### src/rtl/demux16_capture.sv
// demux16_capture: steers a serial bit stream into a 16-bit word.
// Slots are filled either by an explicit index or by an internal pointer.
// Once every slot has been written the word is presented with out_valid
// and held until the consumer accepts it. Misuse is flagged by sticky
// drop/duplicate error bits.

// One storage slot: a data bit plus its "written this frame" flag.
module demux16_slot (
  input  logic clk,
  input  logic rst_n,
  input  logic zero_i,   // frame abort / frame consumed
  input  logic wr_i,     // write strobe for this slot
  input  logic din_i,
  output logic data_o,
  output logic fill_o
);

  logic data_q;
  logic fill_q;

  // Zeroing wins over a write; writes overwrite data and mark the slot.
  always_ff @(posedge clk or negedge rst_n) begin
    if (!rst_n) begin
      data_q <= 1'b0;
      fill_q <= 1'b0;
    end else if (zero_i) begin
      data_q <= 1'b0;
      fill_q <= 1'b0;
    end else if (wr_i) begin
      data_q <= din_i;
      fill_q <= 1'b1;
    end
  end

  assign data_o = data_q;
  assign fill_o = fill_q;

endmodule

module demux16_capture #(
  parameter bit DUP_ERR_EN = 1'b1
) (
  input  logic        clk,
  input  logic        rst_n,
  input  logic        in_bit,
  input  logic [3:0]  sel,
  input  logic        wr_en,
  input  logic        auto_mode,
  input  logic        clear,
  input  logic        out_ready,
  output logic [15:0] out_data,
  output logic        out_valid,
  output logic [15:0] fill_mask,
  output logic        drop_err,
  output logic        dup_err
);

  localparam int NUM_SLOTS = 16;

  typedef enum logic {
    COLLECT = 1'b0,
    FULL    = 1'b1
  } state_e;

  state_e      state_q, state_d;
  logic [3:0]  ptr_q, ptr_d;
  logic        drop_q, drop_d;
  logic        dup_q, dup_d;

  logic [3:0]           slot;
  logic [NUM_SLOTS-1:0] slot_oh;
  logic                 accept;
  logic                 zero_all;
  logic [NUM_SLOTS-1:0] data_w;
  logic [NUM_SLOTS-1:0] fill_w;

  assign slot    = auto_mode ? ptr_q : sel;
  assign slot_oh = NUM_SLOTS'(1) << slot;

  // Next-state: collect writes until every slot is filled, then hold for
  // the handshake. clear overrides both a write and a handshake.
  always_comb begin
    state_d  = state_q;
    ptr_d    = ptr_q;
    drop_d   = drop_q;
    dup_d    = dup_q;
    accept   = 1'b0;
    zero_all = 1'b0;
    case (state_q)
      COLLECT: begin
        if (wr_en) begin
          accept = 1'b1;
          if (auto_mode) ptr_d = ptr_q + 4'd1;
          if (DUP_ERR_EN && ((fill_w & slot_oh) != '0)) dup_d = 1'b1;
          if ((fill_w | slot_oh) == '1) state_d = FULL;
        end
      end
      FULL: begin
        // The word is frozen: every offered bit is lost, even on the
        // handshake cycle.
        if (wr_en) drop_d = 1'b1;
        if (out_ready) begin
          state_d  = COLLECT;
          ptr_d    = '0;
          zero_all = 1'b1;
        end
      end
      default: state_d = COLLECT;
    endcase
    if (clear) begin
      state_d  = COLLECT;
      ptr_d    = '0;
      drop_d   = 1'b0;
      dup_d    = 1'b0;
      accept   = 1'b0;
      zero_all = 1'b1;
    end
  end

  // Control state register.
  always_ff @(posedge clk or negedge rst_n) begin
    if (!rst_n) begin
      state_q <= COLLECT;
      ptr_q   <= '0;
      drop_q  <= 1'b0;
      dup_q   <= 1'b0;
    end else begin
      state_q <= state_d;
      ptr_q   <= ptr_d;
      drop_q  <= drop_d;
      dup_q   <= dup_d;
    end
  end

  for (genvar i = 0; i < NUM_SLOTS; i++) begin : g_slot
    demux16_slot u_slot (
      .clk    (clk),
      .rst_n  (rst_n),
      .zero_i (zero_all),
      .wr_i   (accept & slot_oh[i]),
      .din_i  (in_bit),
      .data_o (data_w[i]),
      .fill_o (fill_w[i])
    );
  end

  assign out_data  = data_w;
  assign fill_mask = fill_w;
  assign out_valid = (state_q == FULL);
  assign drop_err  = drop_q;
  assign dup_err   = dup_q;

endmodule

### config.mk
export PLATFORM = asap7
export DESIGN_NAME = demux16_capture
export DESIGN_NICKNAME = d
export VERILOG_FILES = /design/src/rtl/demux16_capture.sv
export SDC_FILE = /design/constraint.sdc
export NUM_CORES = 1
export LEC_CHECK = 0
export ABC_AREA = 0
export CORE_ASPECT_RATIO = 0.6
export CORE_UTILIZATION = 45
export CORNER = TC
export DETAILED_ROUTE_END_ITERATION = 7
export DONT_BUFFER_PORTS = 1
export PLACE_DENSITY_LB_ADDON = 0.12
export SYNTH_ARGS = -nofsm -noshare
export SYNTH_HDL_FRONTEND = slang
export SYNTH_SLANG_ARGS = --single-unit
### constraint.sdc
# times in ps, capacitances in fF
create_clock -name clk -period 430 [get_ports clk]
set_clock_uncertainty 20 [all_clocks]
set_input_delay 21.5 -clock clk [delete_from_list [all_inputs] [get_ports clk]]
set_output_delay 21.5 -clock clk [all_outputs]
set_load 5 [all_outputs]
* Word-level counts from Yosys, hierarchy flattened
Index checks and enable logic that the tools add are counted.
** Operators by class
- Add/sub/neg operators :: 1
- Eq/ne operators :: 5
- Shift operators :: 1
- Multiplexer cells :: 88
- Bitwise logic cells :: 19
- Reductions and logical operators :: 23
** Operators with widths (count)
- 1-bit 2-to-1 mux :: 81
- 2-bit nonzero test :: 19
- 4-bit 2-to-1 mux :: 5
- 1-bit AND :: 16
- 16-bit AND :: 1
- 16-bit equality test (second input constant) :: 1
- 16-bit bitwise OR :: 1
- 16-bit nonzero test :: 1
- 1-bit by 4-bit << shifter with 16-bit output (first input constant) :: 1
- 3-bit inequality test (second input constant) :: 3
- 4-bit case mux with 2 select lines :: 1
- 3-bit AND reduction :: 2
- 4-bit by 1-bit adder with 4-bit output (second input constant) :: 1
- 2-bit inequality test (second input constant) :: 1
- 1-bit case mux with 2 select lines :: 1
- 2-bit AND reduction :: 1
- 1-bit inverter :: 1
** Storage, ports and cells
- Flip-flop bits (word level) :: 39
- Input port bits :: 11
- Output and inout bits :: 35

* Longest topological paths before layout
Gate-level depths: netlist of run 1.
- Depth after elaboration :: 8
- Gate-level depth with buffers :: 9
- Depth with buffers taken out :: 7

* Modules after synthesis
A second synthesis of run 1 with hierarchy kept.
** Second synthesis, totals
- Cells, all modules :: 299
- Area total of the unflattened synthesis :: 37.689 um^2
** By module, submodules not included
- demux16_slot :: instances 16, cells an instance 10, area an instance 1.385 um^2
- demux16_capture :: instances 1, cells an instance 139, area an instance 15.528 um^2

* Worst setup path after synthesis of run 1
Ideal clock, no wire load.
- Path type :: reg-to-reg
- Start :: reg ptr_q[2]
- End :: reg state_q (netlist: out_valid)
- Arrival time :: 289.5 ps
- Path slack :: 97.2 ps
- Cell stages (with the launch flop) :: 9
- Clock period less this slack :: 332.8 ps
- Cells stage by stage :: DFFASRHQNx1 -> INVx1 -> AND2x4 -> NOR2x2 -> BUFx6f -> OR5x1 -> OA21x2 -> OR5x1 -> OAI21x1
** On the way
- Longest elaborated chain between the ends :: 8
** RTL lines
- start, declared :: line 66 : logic [3:0] ptr_q, ptr_d;
- start signal, assigned :: line 129 : ptr_q <= ptr_d;
- 4-bit 2-to-1 mux :: line 77 : assign slot = auto_mode ? ptr_q : sel;
- 1-bit by 4-bit << shifter with 16-bit output :: line 78 : assign slot_oh = NUM_SLOTS'(1) << slot;
- 16-bit bitwise OR :: line 95 : if ((fill_w | slot_oh) == '1) state_d = FULL;
- 16-bit equality test :: line 95
- 1-bit 2-to-1 mux :: line 95
- 1-bit 2-to-1 mux :: line 91 : if (wr_en) begin
- 1-bit case mux with 2 select lines :: line 89 : case (state_q)
- 1-bit 2-to-1 mux :: line 110 : if (clear) begin
- via state_d :: line 65 : state_e state_q, state_d;
- end signal, assigned :: line 128 : state_q <= state_d;
- end, declared :: line 65
The timed path passes the listed nets, and every way through them passes these cells.
A chain may end at the register's enable or synchronous reset.

* Worst setup path in the final report of run 1
- Start :: reg ptr_q[3]
- End :: reg state_q (netlist: out_valid)
Same word-level chain as after synthesis.

==> reports/metrics.yaml, run 1 <==
pwr:
  ir_worst_vdd_mv: 1.21
  power_frac_seq_pct: 34.2
  p_sw_share_pct: 38.9
  p_per_area_nw_per_um2: 5370
  intPower_uw: 129
  comb_power_share_pct: 31.3
  static-leakage-power_uw: 0.0273
  clock_power_share_pct: 34.5
  p_switching_uw: 82.0
routing:
  routedWlPerCell_um: 2.26
  postRouteAntennaNets: 0
  wl_m2_um: 361
  wl_m3_um: 330
  vias_per_cell: 7.51
  via_count: 2681
  first_iter_violations: 81
  route.m4.wl_um: 85
  wl_um: 808
  drc_errors: 0
  dr.max_layer_used: "M5"
  dr.pass1.iters: 4
timing:
  drv_slew: 0
  hold_viol_final: 0
  rsz0062_at_grt: "no"
  post-route-period-util_pct: 87.1
  fmax_ghz: 2.67
  fin_ws_ps: 55.3
  setup_viol: 0
  fin_tns_setup_ps: 0
  tightest_slew_ps: 173
  fin_crit_ps: 375
  relSlewSlack_pct: 45.9
grt:
  grt_pass1_vias: 2375
  overflow: 0
  grt_usage_pct: 8.35
  grt_max_degree: 40
  grt_pass1_wl_mm: 1.28
worst_setup_path:
  critPathKind: "reg -> reg"
  end_kind: "flop"
  cp_slowest_stage_delay_ps: 85
  required_ps: 450
  cp_slowest_cell: "DFFASRHQNx1"
  cp_max_fo: 16
  path_cells: "NAND2x2 > OAI21x1 > OR4x1 > AO222x2 > OR5x1 > OAI21x1 > BUFx2"
  cp.arrival_ps: 394
  critPathLaunchType: "flop"
  path_common_cell: "OAI21x1"
placed_design:
  port_buffers: 0
  post-place-ws_ps: 78.0
  place_congestion: 0.570
  hpwl_um: 576
synth:
  yosys-top-cells-area: "DFFASRHQNx1 (40%), BUFx2 (8.1%), AOI21x1 (6.3%)"
  yosys_most_used_dff: "DFFASRHQNx1"
  synth_warnings: 1
  synth_commonest_cells: "BUFx2 (41), INVx1 (41), DFFASRHQNx1 (39), NAND2x1 (22), OR3x1 (21)"
  syn_avg_cell_area_um2: 0.131
  synth_top_area_share_pct: 39.9
  synth_cell_types: 34
  yosysSeqAreaShare_pct: 39.9
  async_flop_share_pct: 100
  syn_inst: 284
  syn_area_um2: 37.1
  ys_ff_latch: 39
  yosysTopAreaCell: "DFFASRHQNx1"
floorplan:
  initial_utilization_pct: 47.1
  die_width_um: 13.7
  die_h_um: 9.03
  die-area_um2: 124
  coreArea_um2: 78.7
  boundaryPins: 46
  row_count: 25
finish:
  synthToLayoutAreaGrowth_pct: 5.74
  antenna_cells: 0
  fin_nets: 318
  drive_gt1_share_pct: 25.1
cts:
  cts_tree: "done"
  cts.clk_slew.worst_paths_ps: 23
  clock_latency_ps: 56
  cts_buffers: 5
  clock-sinks: 39
  cts-root-buf: "BUFx4"
  clockBufferDepth: 2
  cts_max_level: 2
hold_path:
  hp-class: "in -> reg"
run_status:
  status: "finished clean"
job:
  drv_cap: 0
layout make-up:
cell class	count	area, µm²
repair buffers	22	1.66
flip-flops and latches	39	14.8
clock buffers	7	0.889
well taps	50	1.46
multi-input cells	158	16.8
inverters	42	1.91
fillers	434	39.5
tie cells	39	1.71
path summary, 6_finish.rpt:
kind / start / end / slack, ps / cells after the start
max in group asynchronous: rst_n / g_slot[15].u_slot.fill_o / 346 / 3
min in group asynchronous: rst_n / g_slot[14].u_slot.fill_o / 6 / 3
max: ptr_q[3] / out_valid / 55 / 7
max reg2reg: ptr_q[3] / out_valid / 55 / 7
min: wr_en / g_slot[5].u_slot.fill_o / 1 / 4
min reg2reg: g_slot[5].u_slot.fill_o / g_slot[5].u_slot.fill_o / 44 / 1
per-stage QoR:
| stage | cells | hold slack (ps) | power, µW | area (µm²) | utilization (%) |
|---|---|---|---|---|---|
| after detailed placement | 332 | -18.9 | 134 | 37.0 | 47.0 |
| final | 357 | 1.09 | 211 | 39.2 | 49.8 |
| after floorplan | 322 | -19.7 | 134 | 38.8 | - |
| after global routing | 357 | 1.45 | 219 | 39.2 | 49.8 |
| after CTS | 356 | 0.138 | 212 | 39.1 | 49.7 |
| after global placement | 332 | -18.7 | 134 | 37.0 | 47.0 |
worst max-delay path: cells and delay by family (launching register included):
kind | cells | cell delay, ps
compound gates | 3 | 103
buf+inv | 1 | 19
flops | 1 | 85
simple gates | 3 | 127
sequential cells by signal (all words and copies together), names as in the netlist:
name                  flops
drop_err                  1
out_valid                 1
ptr_q                     4
dup_err                   1
g_slot.u_slot.fill_o     16
g_slot.u_slot.data_o     16
cells in the final DEF, fill, tap and decap left out, types with 2 or more instances in the layout:
cell type and instances:
AND2x2 5, AND2x4 3, AND3x1 6, AND4x1 4
AO21x1 7, AOI21x1 20, BUFx2 18, BUFx3 4
BUFx4 5, DFFASRHQNx1 39, INVx1 41, NAND2x1 22
NAND2x2 2, NOR2x1 2, OA211x2 17, OA21x2 6
OA22x2 2, OA31x2 2, OAI21x1 4, OR2x2 6
OR3x1 21, OR4x1 12, OR5x1 8, TIEHIx1 39
power by group through the flow:
stage / Clock (µW) / Sequential [µW] / Combinational (µW)
floorplan: 0 / 73.3 / 60.5
global placement: 0 / 73.9 / 59.7
detailed placement: 0 / 74.0 / 59.8
CTS: 74.5 / 72.0 / 65.6
global route: 76.9 / 72.4 / 69.8
finish: 72.6 / 72.1 / 66.0
routing by layer:
layer,global-route usage (%),vias to the layer above
M7,0,-
M6,0,0
M5,2.17,0
M4,3.06,39
M3,14.4,178
M2,21.1,1513
M1,-,951
logic make-up (layout without fill, tap and decap cells):
| logic type | after synthesis | count (layout) | synth area share [%] |
|---|---|---|---|
| buf+inv | 86 | 71 | 14.7 |
| compound gates | 64 | 64 | 20.6 |
| other cells | 1 | 39 | 0.118 |
| simple gates | 93 | 93 | 24.3 |
| flops | 39 | 39 | 39.9 |
| xor+xnor | 1 | 1 | 0.432 |
what timing repair did:
item | in CTS | in global routing
setup buffers | 0 | 0
setup endpoints to repair | 0 | 0
endpoints found under the hold margin | 78 | 5
gates resized for setup | 0 | 0
hold buffers | 17 | 1
No activity file was read; power rests on OpenSTA's default activity.
==> run 2, diff against run 1 <==
Settings changed: HOLD_SLACK_MARGIN set to 12.0.
==> run 2 against run 1 <==
- total power rose by 1.4%
- combinational power grew 4.4%
- first-iteration DRC count is 21% higher
- global-route usage did not move
- clock-buffer cell count is the same
- register-to-register slack hardly changed
- critical path depth unchanged
- worst hold slack gained 16 ps
==> reports/metrics.yaml, run 2 (synthesis results as in run 1) <==
run_status:
  status: "finished clean"
worst_setup_path:
  cp_max_fo: 16
  critPathLaunchType: "flop"
  cp_slowest_stage_delay_ps: 85
  cp_slowest_cell: "DFFASRHQNx1"
  crit_cells: 7
  path_common_cell: "OAI21x1"
  critPathKind: "reg -> reg"
  cp.arrival_ps: 396
  reg2regPathDepth: 7
  required_ps: 449
  path_buf_inv: 1
  crit_family: "simple AND/OR/NAND/NOR gates"
  end_kind: "flop"
  path_cells: "NAND2x2 > OAI21x1 > OR4x1 > AO222x2 > OR5x1 > OAI21x1 > BUFx2"
timing:
  tightest_slew_ps: 176
  relSlewSlack_pct: 44.9
  post-route-period-util_pct: 87.5
  rsz0062_at_grt: "no"
  fin_tns_setup_ps: 0
  fmax_ghz: 2.66
  hold_viol_final: 0
  fin_crit_ps: 376
  setup_viol: 0
  drv_slew: 0
finish:
  ff_latch_area_um2: 14.8
  fin_nets: 326
  fill_cells: 431
  multiInputGateArea_um2: 16.8
  layout_common_cells: "INVx1 (41), DFFASRHQNx1 (39), TIEHIx1 (39)"
  drive_gt1_share_pct: 27.0
  antenna_cells: 0
  layout_commonest_cell: "INVx1"
  synthToLayoutAreaGrowth_pct: 7.31
placed_design:
  port_buffers: 0
  hpwl_um: 576
  place_congestion: 0.570
floorplan:
  row_count: 25
  die_width_um: 13.7
  coreArea_um2: 78.7
  boundaryPins: 46
  die_h_um: 9.03
  initial_utilization_pct: 47.1
  die-area_um2: 124
job:
  drv_cap: 0
cts:
  clockBufferDepth: 2
  cts_max_level: 2
  cts.clk_slew.worst_paths_ps: 23
  clock-sinks: 39
  cts_resized: 0
  postCtsSetupRepairBufs: 0
  cts_buffers: 5
  cts-root-buf: "BUFx4"
  cts_tree: "done"
  clock_latency_ps: 56
hold_path:
  hold_depth: 3
  hp-class: "in -> reg"
routing:
  dr.max_layer_used: "M5"
  via_count: 2696
  vias_per_cell: 7.39
  drc_errors: 0
  wl_um: 811
  first_iter_violations: 98
  postRouteAntennaNets: 0
  route.m4.wl_um: 81
  wl_m2_um: 367
  wl_m3_um: 332
  routedWlPerCell_um: 2.22
  dr.pass1.iters: 4
pwr:
  static-leakage-power_uw: 0.0279
  finalPower_uw: 214
  ir_worst_vdd_mv: 1.23
  p_per_area_nw_per_um2: 5370
grt:
  grt_pass1_vias: 2400
  grt_pass1_wl_mm: 1.28
  grt_max_degree: 40
  overflow: 0
  grt_usage_pct: 8.35
run 2: cell types whose count changed in the layout (fill, tap and decap cells not counted):
cell and delta:
BUFx2 +8
run 2: repair_timing:
item / 4_1_cts / 5_1_grt
hold buffers: 26 / 0
hold endpoints to repair: 78 / 0
setup endpoints to repair: 0 / 0
run 2: tightest hold or removal path: stages:
cell and delay, ps:
BUFx2 15, BUFx2 33, OA211x2 39
run 2: final timing paths:
check                                            to  slack (ps)               startpoint
min in group asynchronous  g_slot[14].u_slot.fill_o          22                    rst_n
setup / recovery                          out_valid          54                 ptr_q[3]
hold reg to reg             g_slot[5].u_slot.fill_o          44  g_slot[5].u_slot.fill_o
hold / removal             g_slot[15].u_slot.data_o          17                   in_bit
max in group asynchronous                 out_valid         327                    rst_n
setup reg to reg                          out_valid          54                 ptr_q[3]
run 2: per-stage QoR:
stage	instances	instance area [µm²]	hold WS (ps)	worst slack (ps)	utilization (%)
after floorplan	322	38.8	-19.7	97.2	-
after global placement	332	37.0	-18.7	81.6	47.0
after detailed placement	332	37.0	-18.9	78.0	47.0
after CTS	365	39.8	14.3	59.8	50.6
after global routing	365	39.8	16.3	46.1	50.6
final	365	39.8	16.9	53.9	50.6
run 2: final cells by class:
| class | count | share of cell area [%] |
|---|---|---|
| flip-flops and latches | 39 | 37.1 |
| repair buffers | 30 | 5.64 |
| multi-input cells | 158 | 42.2 |
| clock buffers | 7 | 2.23 |
| well taps | 50 | 3.66 |
| tie cells | 39 | 4.29 |
| inverters | 42 | 4.80 |
run 2: power by group:
group          switching (µW)  internal (µW)  total [µW]
Sequential               4.51           67.5        72.0
Clock                    34.3           38.5        72.8
Combinational            44.4           24.4        68.9
run 2: per-layer routing:
layer / vias to the layer above / global-route usage [%]
M1: 967 / -
M2: 1533 / 21.5
M3: 165 / 14.3
M4: 31 / 2.75
M5: 0 / 2.21
M6: 0 / 0
M7: - / 0
